`config.mk`:
```
export PLATFORM = asap7
export DESIGN_NAME = ap_ctrl_status_tracker
export DESIGN_NICKNAME = d
export VERILOG_FILES = /design/src/rtl/ap_ctrl_tracker_pkg.sv /design/src/rtl/ap_ctrl_status_tracker_sat_counter.sv /design/src/rtl/ap_ctrl_status_tracker.sv
export SDC_FILE = /design/constraint.sdc
export NUM_CORES = 1
export LEC_CHECK = 0
export ABC_CLOCK_PERIOD_IN_PS = 670
export BUFFER_PORTS_ARGS = -buffer_cell BUFx2_ASAP7_75t_R
export CAP_MARGIN = 15
export CORE_MARGIN = 1.5
export CORE_UTILIZATION = 23
export CORNER = TC
export DETAILED_ROUTE_END_ITERATION = 6
export PLACE_DENSITY_LB_ADDON = 0.25
export RECOVER_POWER = 25
export SLEW_MARGIN = 10
export SYNTH_ARGS = -nofsm -noshare
export SYNTH_HDL_FRONTEND = slang
export SYNTH_SLANG_ARGS = --single-unit
```
`constraint.sdc`:
```
# times in ps, capacitances in fF
create_clock -name clock -period 670 [get_ports clock]
set_input_delay 67 -clock clock [delete_from_list [all_inputs] [get_ports clock]]
set_output_delay 67 -clock clock [all_outputs]
set_load 1 [all_outputs]
```
`src/rtl/ap_ctrl_tracker_pkg.sv`:
```
// Shared types and constants for the ap_ctrl_hs status tracker.
// Optional latency statistics are enabled with AP_CTRL_TRACKER_LAT_STATS_EN.
package ap_ctrl_tracker_pkg;

  typedef enum logic [1:0] {
    ST_IDLE      = 2'd0,
    ST_ACTIVE    = 2'd1,
    ST_DONE_WAIT = 2'd2,
    ST_FINISHED  = 2'd3
  } state_t;

  localparam int unsigned ERR_DONE_IDLE  = 0;
  localparam int unsigned ERR_START_DROP = 1;

endpackage

```
`src/rtl/ap_ctrl_status_tracker_sat_counter.sv`:
```
// Saturating up-counter with clear, load-with-one and enable (priority in that order).
module sat_counter #(
  parameter int unsigned W = 32
) (
  input  logic         clock,
  input  logic         reset,
  input  logic         clr,
  input  logic         en,
  input  logic         load1,
  output logic [W-1:0] q
);

  localparam logic [W-1:0] ONE = {{(W-1){1'b0}}, 1'b1};

  always_ff @(posedge clock or posedge reset) begin
    if (reset)
      q <= '0;
    else if (clr)
      q <= '0;
    else if (load1)
      q <= ONE;
    else if (en && !(&q))
      q <= q + ONE;
  end

endmodule

```
`src/rtl/ap_ctrl_status_tracker.sv`:
```
// Passive observer of one ap_ctrl_hs handshake: state, counters, latency, sticky errors.
// Define AP_CTRL_TRACKER_LAT_STATS_EN to add min_latency/max_latency.
module ap_ctrl_status_tracker
  import ap_ctrl_tracker_pkg::*;
#(
  parameter int unsigned CNT_W = 32,
  parameter int unsigned LAT_W = 32
) (
  input  logic             clock,
  input  logic             reset,
  input  logic             ap_start,
  input  logic             ap_ready,
  input  logic             ap_done,
  input  logic             ap_continue,
  input  logic             finish,
  output logic [1:0]       state,
  output logic [CNT_W-1:0] start_count,
  output logic [CNT_W-1:0] ready_count,
  output logic [CNT_W-1:0] done_count,
  output logic [CNT_W-1:0] busy_cycles,
  output logic [CNT_W-1:0] stall_cycles,
  output logic [LAT_W-1:0] last_latency,
`ifdef AP_CTRL_TRACKER_LAT_STATS_EN
  output logic [LAT_W-1:0] min_latency,
  output logic [LAT_W-1:0] max_latency,
`endif
  output logic [1:0]       err
);

  localparam logic [LAT_W-1:0] LAT_ONE = {{(LAT_W-1){1'b0}}, 1'b1};

  state_t state_q, state_d;
  logic ready_seen_q, ready_seen_d;
  logic start_acc, done_acc, ready_ev, busy_en, stall_en;
  logic lat_load, lat_en, lat_rec, err_done_idle, err_start_drop;
  logic [LAT_W-1:0] lat_q, lat_inc, lat_val;

  always_ff @(posedge clock or posedge reset) begin
    if (reset)
      state_q <= ST_IDLE;
    else
      state_q <= state_d;
  end

  // finish pre-empts every other event, so nothing below fires in that cycle
  always_comb begin
    state_d        = state_q;
    ready_seen_d   = ready_seen_q;
    start_acc      = 1'b0;
    done_acc       = 1'b0;
    ready_ev       = 1'b0;
    busy_en        = 1'b0;
    stall_en       = 1'b0;
    lat_load       = 1'b0;
    lat_en         = 1'b0;
    lat_rec        = 1'b0;
    err_done_idle  = 1'b0;
    err_start_drop = 1'b0;
    if (finish) begin
      state_d = ST_FINISHED;
    end else begin
      case (state_q)
        ST_IDLE: begin
          if (ap_start) begin
            start_acc    = 1'b1;
            lat_load     = 1'b1;
            ready_ev     = ap_ready;
            ready_seen_d = ap_ready;
            if (ap_done) begin
              lat_rec = 1'b1;
              if (ap_continue)
                done_acc = 1'b1;
              else
                state_d = ST_DONE_WAIT;
            end else begin
              state_d = ST_ACTIVE;
            end
          end else if (ap_done) begin
            err_done_idle = 1'b1;
          end
        end
        ST_ACTIVE: begin
          busy_en  = 1'b1;
          lat_en   = 1'b1;
          ready_ev = ap_ready;
          if (ap_ready)
            ready_seen_d = 1'b1;
          if (!ap_start && !ready_seen_q)
            err_start_drop = 1'b1;
          if (ap_done) begin
            lat_rec = 1'b1;
            if (ap_continue) begin
              done_acc = 1'b1;
              state_d  = ST_IDLE;
            end else begin
              state_d = ST_DONE_WAIT;
            end
          end
        end
        ST_DONE_WAIT: begin
          stall_en = 1'b1;
          if (ap_continue) begin
            done_acc = 1'b1;
            state_d  = ST_IDLE;
          end
        end
        default: ;
      endcase
    end
  end

  // Recorded latency includes the done cycle itself, hence one past the running count
  assign lat_inc = (&lat_q) ? lat_q : lat_q + LAT_ONE;
  assign lat_val = (state_q == ST_IDLE) ? LAT_ONE : lat_inc;

  always_ff @(posedge clock or posedge reset) begin
    if (reset) begin
      ready_seen_q <= 1'b0;
      last_latency <= '0;
      err          <= '0;
`ifdef AP_CTRL_TRACKER_LAT_STATS_EN
      min_latency  <= '1;
      max_latency  <= '0;
`endif
    end else begin
      ready_seen_q <= ready_seen_d;
      if (err_done_idle)
        err[ERR_DONE_IDLE] <= 1'b1;
      if (err_start_drop)
        err[ERR_START_DROP] <= 1'b1;
      if (lat_rec) begin
        last_latency <= lat_val;
`ifdef AP_CTRL_TRACKER_LAT_STATS_EN
        if (lat_val < min_latency)
          min_latency <= lat_val;
        if (lat_val > max_latency)
          max_latency <= lat_val;
`endif
      end
    end
  end

  assign state = state_q;

  sat_counter #(.W(CNT_W)) u_start_cnt (
    .clock(clock), .reset(reset), .clr(1'b0), .en(start_acc), .load1(1'b0), .q(start_count)
  );
  sat_counter #(.W(CNT_W)) u_ready_cnt (
    .clock(clock), .reset(reset), .clr(1'b0), .en(ready_ev), .load1(1'b0), .q(ready_count)
  );
  sat_counter #(.W(CNT_W)) u_done_cnt (
    .clock(clock), .reset(reset), .clr(1'b0), .en(done_acc), .load1(1'b0), .q(done_count)
  );
  sat_counter #(.W(CNT_W)) u_busy_cnt (
    .clock(clock), .reset(reset), .clr(1'b0), .en(busy_en), .load1(1'b0), .q(busy_cycles)
  );
  sat_counter #(.W(CNT_W)) u_stall_cnt (
    .clock(clock), .reset(reset), .clr(1'b0), .en(stall_en), .load1(1'b0), .q(stall_cycles)
  );
  sat_counter #(.W(LAT_W)) u_lat_cnt (
    .clock(clock), .reset(reset), .clr(1'b0), .en(lat_en), .load1(lat_load), .q(lat_q)
  );

endmodule

```
# After elaboration in Yosys (flattened, before gate mapping)
# Index checks and enable logic that the tools add are counted.
# word_totals
output_inout_bits	196
register_bits	229
input_bits	7
# classes
n_mux	40
bitwise_logic	1
add_sub_neg	6
n_eq_ne	8
n_reduce_logical	27
# ops
operator	count
32-bit by 1-bit adder with 32-bit output, second input constant	6
32-bit AND reduction	6
32-bit 2-to-1 mux	4
1-bit 2-to-1 mux	24
2-bit 2-to-1 mux	7
3-bit inequality test, second input constant	3
1-bit logical NOT	8
1-bit logical AND	7
1-bit one-hot mux with 2 select lines	3
2-bit one-hot mux with 3 select lines	1
5-bit AND reduction	1
2-bit inequality test, second input constant	2
4-bit inequality test, second input constant	1
4-bit AND reduction	1
2-bit nonzero test	2
4-bit nonzero test	1
1-bit one-hot mux with 3 select lines	1
2-bit by 1-bit == test with 1-bit output, second input constant	1
2-bit == test, second input constant	1
2-bit logical NOT	1
1-bit NOT	1

# Longest topological paths before layout
# Gate-level depths: netlist (run 1).
# depth
ltp_word	6
mapped_depth	9

# By module
# Synthesis (run 1) repeated with hierarchy kept, for this count alone.
# unflattened
cells_unflattened	1549
hier_area_um2	212.926
# by_module_without_submodules
module	instances	seq_area_each_um2	cells_each	area_per_inst_um2
sat_counter at u_busy_cnt ...	5	12.131	214	29.466
ap_ctrl_status_tracker	1	14.026	274	36.800
sat_counter at u_start_cnt	1	12.131	205	28.796

# Worst setup path before layout (run 1)
# No wires, ideal clock.
# synth_timing
path_type	reg-to-reg
start	reg u_busy_cnt.q[1]
end	reg u_busy_cnt.q[28]
period_less_slack_ps	397.5
slack_ps	272.5
stages_incl_launch_ff	8
arrival_ps	372.6
setup_time_ps	24.9
n_path_buf	1
required_time_ps	645.1
cell_sequence	DFFASRHQNx1 -> OR5x1 -> OR5x1 -> OR3x1 -> OR5x1 -> BUFx3 -> OR5x1 -> XNOR2x1
# synth_via
elab_chain_len	3
word_cells_on_any_way	4
# synth_rtl
item	line	source
start: declaration	ap_ctrl_status_tracker_sat_counter.sv:10	output logic [W-1:0] q
start signal: assignment	ap_ctrl_status_tracker_sat_counter.sv:23	q <= q + ONE;
branches (longest 3 deep; another with 32-bit by 1-bit adder with 32-bit output)	--	
# Parallel ways; which one is timed is not known.
# A chain may end at the register's enable or synchronous reset.

==> impl_metrics.toml, run 1 <==
[worst_setup_path]
critical_path_class = "in -> async"
worst-path-max-fanout = 92
worstSetupEndpointType = "asynchronous set/reset pin"
crit_path_cell_trace = "BUFx2, INVx1, BUFx10"
timing.critical_path.required_ps = 772
critical-path-max-stage-delay_ps = 345
critPathArrivalTime_ps = 628
startpoint_type = "primary input"
worst_path_max_delay_cell = "INVx1"

[sta]
layout_setup_ws_ps = 144
final.period_utilization_pct = 78.5
rsz0062_at_grt = "false"
maximum_clock_rate_mhz = 1900
worst_slew_pin_slew_ps = 878
hold_viol = 0
final-max-slew-violation-count = 93
layout_skew_ps = 9.83
fin_crit_ps = 526
setup_total_negative_slack_ps = 0
holdWs_ps = 8.32
finalSetupViolCount = 0
worst_slew_margin_rel_pct = -174

[clocking]
cts.reportedPaths.clkPinSlew_ps = 14
cts_hold_buffers = 0
postCtsSetupRepairBufs = 0
cts_h_tree_depth = 1
cts_tree = "done"
cts-root-buf = "BUFx8"
clock_sink_count = 229
cts_resized = 0
clock_tree.buffer_depth = 3
cts_made_buffers = 17
clkLatencyLatePin_ps = 88

[drt]
m4WireLength_um = 320
via_density_per_instance = 6.53
detail_route.iter0.violations = 248
totalWireLength_mm = 4.24
drtPass1Iterations = 4
detail_route.drc_violations = 0
route.antenna.remaining_nets = 0
amount_of_wire_on_m3_after_detailed_routing_mm = 2.00
final_routed_wire_length_divided_by_cell_count_um = 2.30
route.vias.total = 12030
drt-m2-wl_mm = 1.71

[pwr]
pwr_density_cell_nw_per_um2 = 3410
leakage_nw = 166
finalPower_w = 0.000721
vdd_ir_drop_max_v = 0.00152

[placement]
worst_slack_at_placement_ps = 180
place_congestion = 0.529
count_of_port_buffers_added_during_placement = 202
dp_wirelength_mm = 3.13

[floorplan]
coreArea_um2 = 751
die_height_um = 30.6
std_cell_rows = 101
initial_core_util_pct = 23.3
floorplan.die.width_um = 30.6
total_die_area_um2 = 936
io_pins = 203

[run_status]
result_of_the_run = "finished, violations left"
violations = "max-capacitance violations, max-slew violations"

[final_layout]
areaGrowthSynthToFinish_pct = 20.8
final.fill_count = 3484
multiInputGateArea_um2 = 75.3
final_layout_size_suffix_gt1_share_pct = 30.1
ff_latch_area_um2 = 86.8
fin_nets = 1587
antenna_cells = 0

[synthesis]
ys_seq_area_share_pct = 49.6
synth_top_flop_cell = "DFFASRHQNx1"
post_synth_num_cell_types = 31
synth_comb_area_leader = "simple AND/OR/NAND/NOR gates"
syn_inst = 1166
postSynth.asyncResetShare_pct = 100
synth-simple-area-share_pct = 19.6
synth_seq_cells = 229
post_synth_fa_ha_maj_area_fraction_pct = 0
synth_most_common_cell = "DFFASRHQNx1"
compound_gate_portion_of_the_synthesized_area_pct = 10.1
avgSynthCellArea_um2 = 0.150
yosysWarnings = 1
synthesis.area_um2 = 175
yosys.area_share.xor_xnor_pct = 13.4
ys_top_cells_by_area = "DFFASRHQNx1 50%, XNOR2x2 13%, INVx1 5.6%, OR3x1 4.7%, OR4x1 4.0%"
synth_top_cell_by_area = "DFFASRHQNx1"
netlist.area_leader.share_pct = 49.6
synth_common_cells = "229 x DFFASRHQNx1, 226 x INVx1, 144 x XNOR2x2, 94 x OR3x1, 68 x OR4x1"

[grt]
pin_count_of_the_biggest_net_entering_global_routing = 93
grt_first_pass_wirelength_mm = 6.42
first_global_vias = 11076
grt_usage_pct = 5.32
grt.overflow.total = 0

[hold_path]
worstHoldPathType = "in -> reg"

[flow_run]
maxCapViolations = 1
## final cells by class
class                           count  area share (%)
Multi-Input combinational cell    669            35.6
Tap cell                          253            3.49
Clock buffer                       23            2.80
Sequential cell                   229            41.1
Clock inverter                      5           0.331
Inverter                          226            4.67
Timing Repair Buffer              208            7.30
Tie cell                          229            4.74
## critical path: cells and delay by family
kind	cells	cell delay, ps
buffers and inverters	3	509
## kinds of logic after synthesis
group,Yosys count
other,1
and+or+nand+nor,359
buffers and inverters,267
AOI/OAI and AO/OA,164
DFF,229
xor gates and xnor gates,146
## placed cells by master, fill, tap and decap left out, types with 10 or more instances in the layout
master / instances
INVx1: 226
BUFx2: 204
TIEHIx1: 229
NAND2x1: 29
OAI22x1: 12
XNOR2x2: 144
OR5x1: 34
OR3x1: 94
OAI21x1: 31
OA21x2: 40
AND2x2: 31
AO21x1: 57
NOR2x1: 37
OR4x1: 68
DFFASRHQNx1: 229
OR2x2: 23
BUFx16f: 14
AND3x1: 22
AND4x1: 10
## metrics by stage
| stage | utilization [%] | cells | instance area (µm²) |
|---|---|---|---|
| after floorplan | - | 1394 | 185 |
| after global placement | 27.3 | 1814 | 205 |
| after detailed placement | 27.3 | 1814 | 205 |
| after CTS | 28.2 | 1842 | 212 |
| after global routing | 28.2 | 1842 | 211 |
| final | 28.2 | 1842 | 211 |
## state kept, by name, indices dropped and copies added, names as in the netlist
name,flops
last_latency,32
u_busy_cnt.q,32
u_done_cnt.q,32
u_lat_cnt.q,32
u_ready_cnt.q,32
u_stall_cnt.q,32
u_start_cnt.q,32
err,2
state,2
ready_seen_q,1
## where the power goes
group / switching, W / leakage [nW] / internal [W]
clock network: 0.000159 / 9.78 / 0.000189
registers: 0.0000140 / 37.7 / 0.000291
logic: 0.0000396 / 118 / 0.0000285
total: 0.000212 / 166 / 0.000509
## path summary, 6_finish.rpt
path                       depth (start not counted)  slack (ps)            from                end
setup / recovery                                   3         144           reset  u_start_cnt.q[23]
hold / removal                                     2           8          finish           state[0]
setup reg to reg                                   6         182  u_lat_cnt.q[0]   last_latency[16]
hold reg to reg                                    1          57    ready_seen_q       ready_seen_q
max in group clock                                 6         182  u_lat_cnt.q[0]   last_latency[16]
min in group asynchronous                          2         211           reset    u_busy_cnt.q[4]
## layer usage
metal	up-vias	global-route usage, %	share of wire (%)
M1	4424	-	-
M2	6947	12.2	40
M3	519	10.5	47
M4	140	1.88	7.6
M5	0	1.52	4.7
M6	0	0	0
M7	-	0	0
No activity file was read; power rests on OpenSTA's default activity.
==> run 2, diff against run 1 <==
Settings changed: ABC_CLOCK_PERIOD_IN_PS 670 to 530.
Clock period 670 ps to 530 ps, I/O delays scaled along.
==> run 2 against run 1 <==
  * The run now ends clean
  * Power is 26% higher
  * Final cell count is 1.0% higher
  * Die area unchanged
  * Clock skew shrank 0.55 ps
==> impl_metrics.toml, run 2 (synthesis gave the netlist of run 1 again) <==
[drt]
detail_route.iter0.violations = 218
totalWireLength_mm = 4.26
highest_layer = "M5"
detail_route.drc_violations = 0
route.antenna.remaining_nets = 0
via_density_per_instance = 6.53
m4WireLength_um = 316
drt-m2-wl_mm = 1.74
route.vias.total = 12145
amount_of_wire_on_m3_after_detailed_routing_mm = 2.01
drtPass1Iterations = 4
final_routed_wire_length_divided_by_cell_count_um = 2.29

[floorplan]
initial_core_util_pct = 23.3
total_die_area_um2 = 936
std_cell_rows = 101
io_pins = 203
floorplan.die.width_um = 30.6
die_height_um = 30.6
coreArea_um2 = 751

[clocking]
cts_resized = 0
cts.reportedPaths.clkPinSlew_ps = 16
cts_h_tree_depth = 1
clkLatencyLatePin_ps = 87
cts-root-buf = "BUFx8"
clock_tree.buffer_depth = 3
cts_tree = "done"
cts_made_buffers = 16
clock_sink_count = 229

[worst_setup_path]
worst_path_max_delay_cell = "BUFx2"
crit_path_cell_trace = "BUFx2, BUFx2, BUFx2, BUFx2, INVx1, BUFx2, BUFx2, BUFx6f"
timing.critical_path.required_ps = 630
critical_path_class = "in -> async"
startpoint_type = "primary input"
critPathArrivalTime_ps = 533
critPathMostFrequentCell = "BUFx2"
worstSetupEndpointType = "asynchronous set/reset pin"
critical-path-max-stage-delay_ps = 123
worst-path-max-fanout = 54

[grt]
pin_count_of_the_biggest_net_entering_global_routing = 119
first_global_vias = 11079
grt_usage_pct = 5.34
grt.overflow.total = 0
grt_first_pass_wirelength_mm = 6.44

[sta]
worst_slew_margin_rel_pct = 12.8
final-max-slew-violation-count = 0
maximum_clock_rate_mhz = 2310
final.period_utilization_pct = 81.7
fin_crit_ps = 433
hold_viol = 0
layout_skew_ps = 9.28
layout_setup_ws_ps = 97.0
finalSetupViolCount = 0
rsz0062_at_grt = "false"
worst_slew_pin_slew_ps = 279
setup_total_negative_slack_ps = 0

[placement]
dp_wirelength_mm = 3.16
worst_slack_at_placement_ps = 111
place_congestion = 0.537
count_of_port_buffers_added_during_placement = 202

[pwr]
leakage_nw = 168
vdd_ir_drop_max_v = 0.00180
pwr_density_cell_nw_per_um2 = 4280

[final_layout]
fin_nets = 1605
final.fill_count = 3414
areaGrowthSynthToFinish_pct = 21.5
final_layout_size_suffix_gt1_share_pct = 31.0
most-common-layout-cells = "229 x DFFASRHQNx1, 229 x TIEHIx1, 226 x INVx1"
antenna_cells = 0

[run_status]
result_of_the_run = "completed"

[flow_run]
maxCapViolations = 0

[hold_path]
worstHoldPathType = "in -> reg"
-- run 2: per-stage QoR --
step           instances  hold slack [ps]  instance area [µm²]  power [W]  utilization [%]
6_report            1861             10.1                  213   0.000910             28.3
5_1_grt             1861             3.55                  213   0.000946             28.3
4_1_cts             1855             3.39                  212   0.000925             28.3
3_5_place_dp        1824             57.9                  206   0.000482             27.4
3_3_place_gp        1824             56.5                  206   0.000482             27.4
2_1_floorplan       1394             54.5                  185   0.000456                -
-- run 2: final timing paths --
path / start / to / slack [ps] / cells past startpoint
worst max register to register: u_done_cnt.q[13] / u_done_cnt.q[14] / 107 / 7
worst min-delay path: ap_start / state[0] / 10 / 3
min in group asynchronous: reset / u_busy_cnt.q[9] / 42 / 5
worst max-delay path: reset / u_stall_cnt.q[31] / 97 / 8
max in group clock: u_done_cnt.q[13] / u_done_cnt.q[14] / 107 / 7
worst min register to register: ready_seen_q / ready_seen_q / 57 / 1
-- run 2: cell type report --
| class | instances | area, µm² | share of cell area [%] |
|---|---|---|---|
| inverters | 226 | 9.89 | 4.65 |
| tie cells | 229 | 10.0 | 4.71 |
| multi-input cells | 669 | 75.3 | 35.4 |
| repair buffers | 227 | 16.9 | 7.92 |
| well taps | 253 | 7.38 | 3.47 |
| clock buffers | 23 | 5.99 | 2.82 |
| clock inverters | 5 | 0.452 | 0.212 |
| flip-flops and latches | 229 | 86.8 | 40.8 |
-- run 2: power by group --
part	switching [W]	internal, W	total [W]	leakage, nW
logic	0.0000504	0.0000368	0.0000873	120
registers	0.0000177	0.000368	0.000386	37.7
clock network	0.000197	0.000240	0.000437	9.75
total	0.000265	0.000644	0.000910	168
-- run 2: critical path: cells and delay by family --
kind / cells / cell delay [ps]
buffers and inverters: 8 / 414
-- run 2: repair_timing --
action | 4_1_cts | 5_1_grt
setup buffers | 0 | 0
hold endpoints to repair | 4 | 15
hold buffers | 3 | 4
-- run 2: metal layers --
| layer | global-route usage [%] | vias to the layer above |
|---|---|---|
| M1 | - | 4462 |
| M2 | 12.4 | 7014 |
| M3 | 10.5 | 525 |
| M4 | 1.93 | 144 |
| M5 | 1.42 | 0 |
| M6 | 0 | 0 |
| M7 | 0 | - |
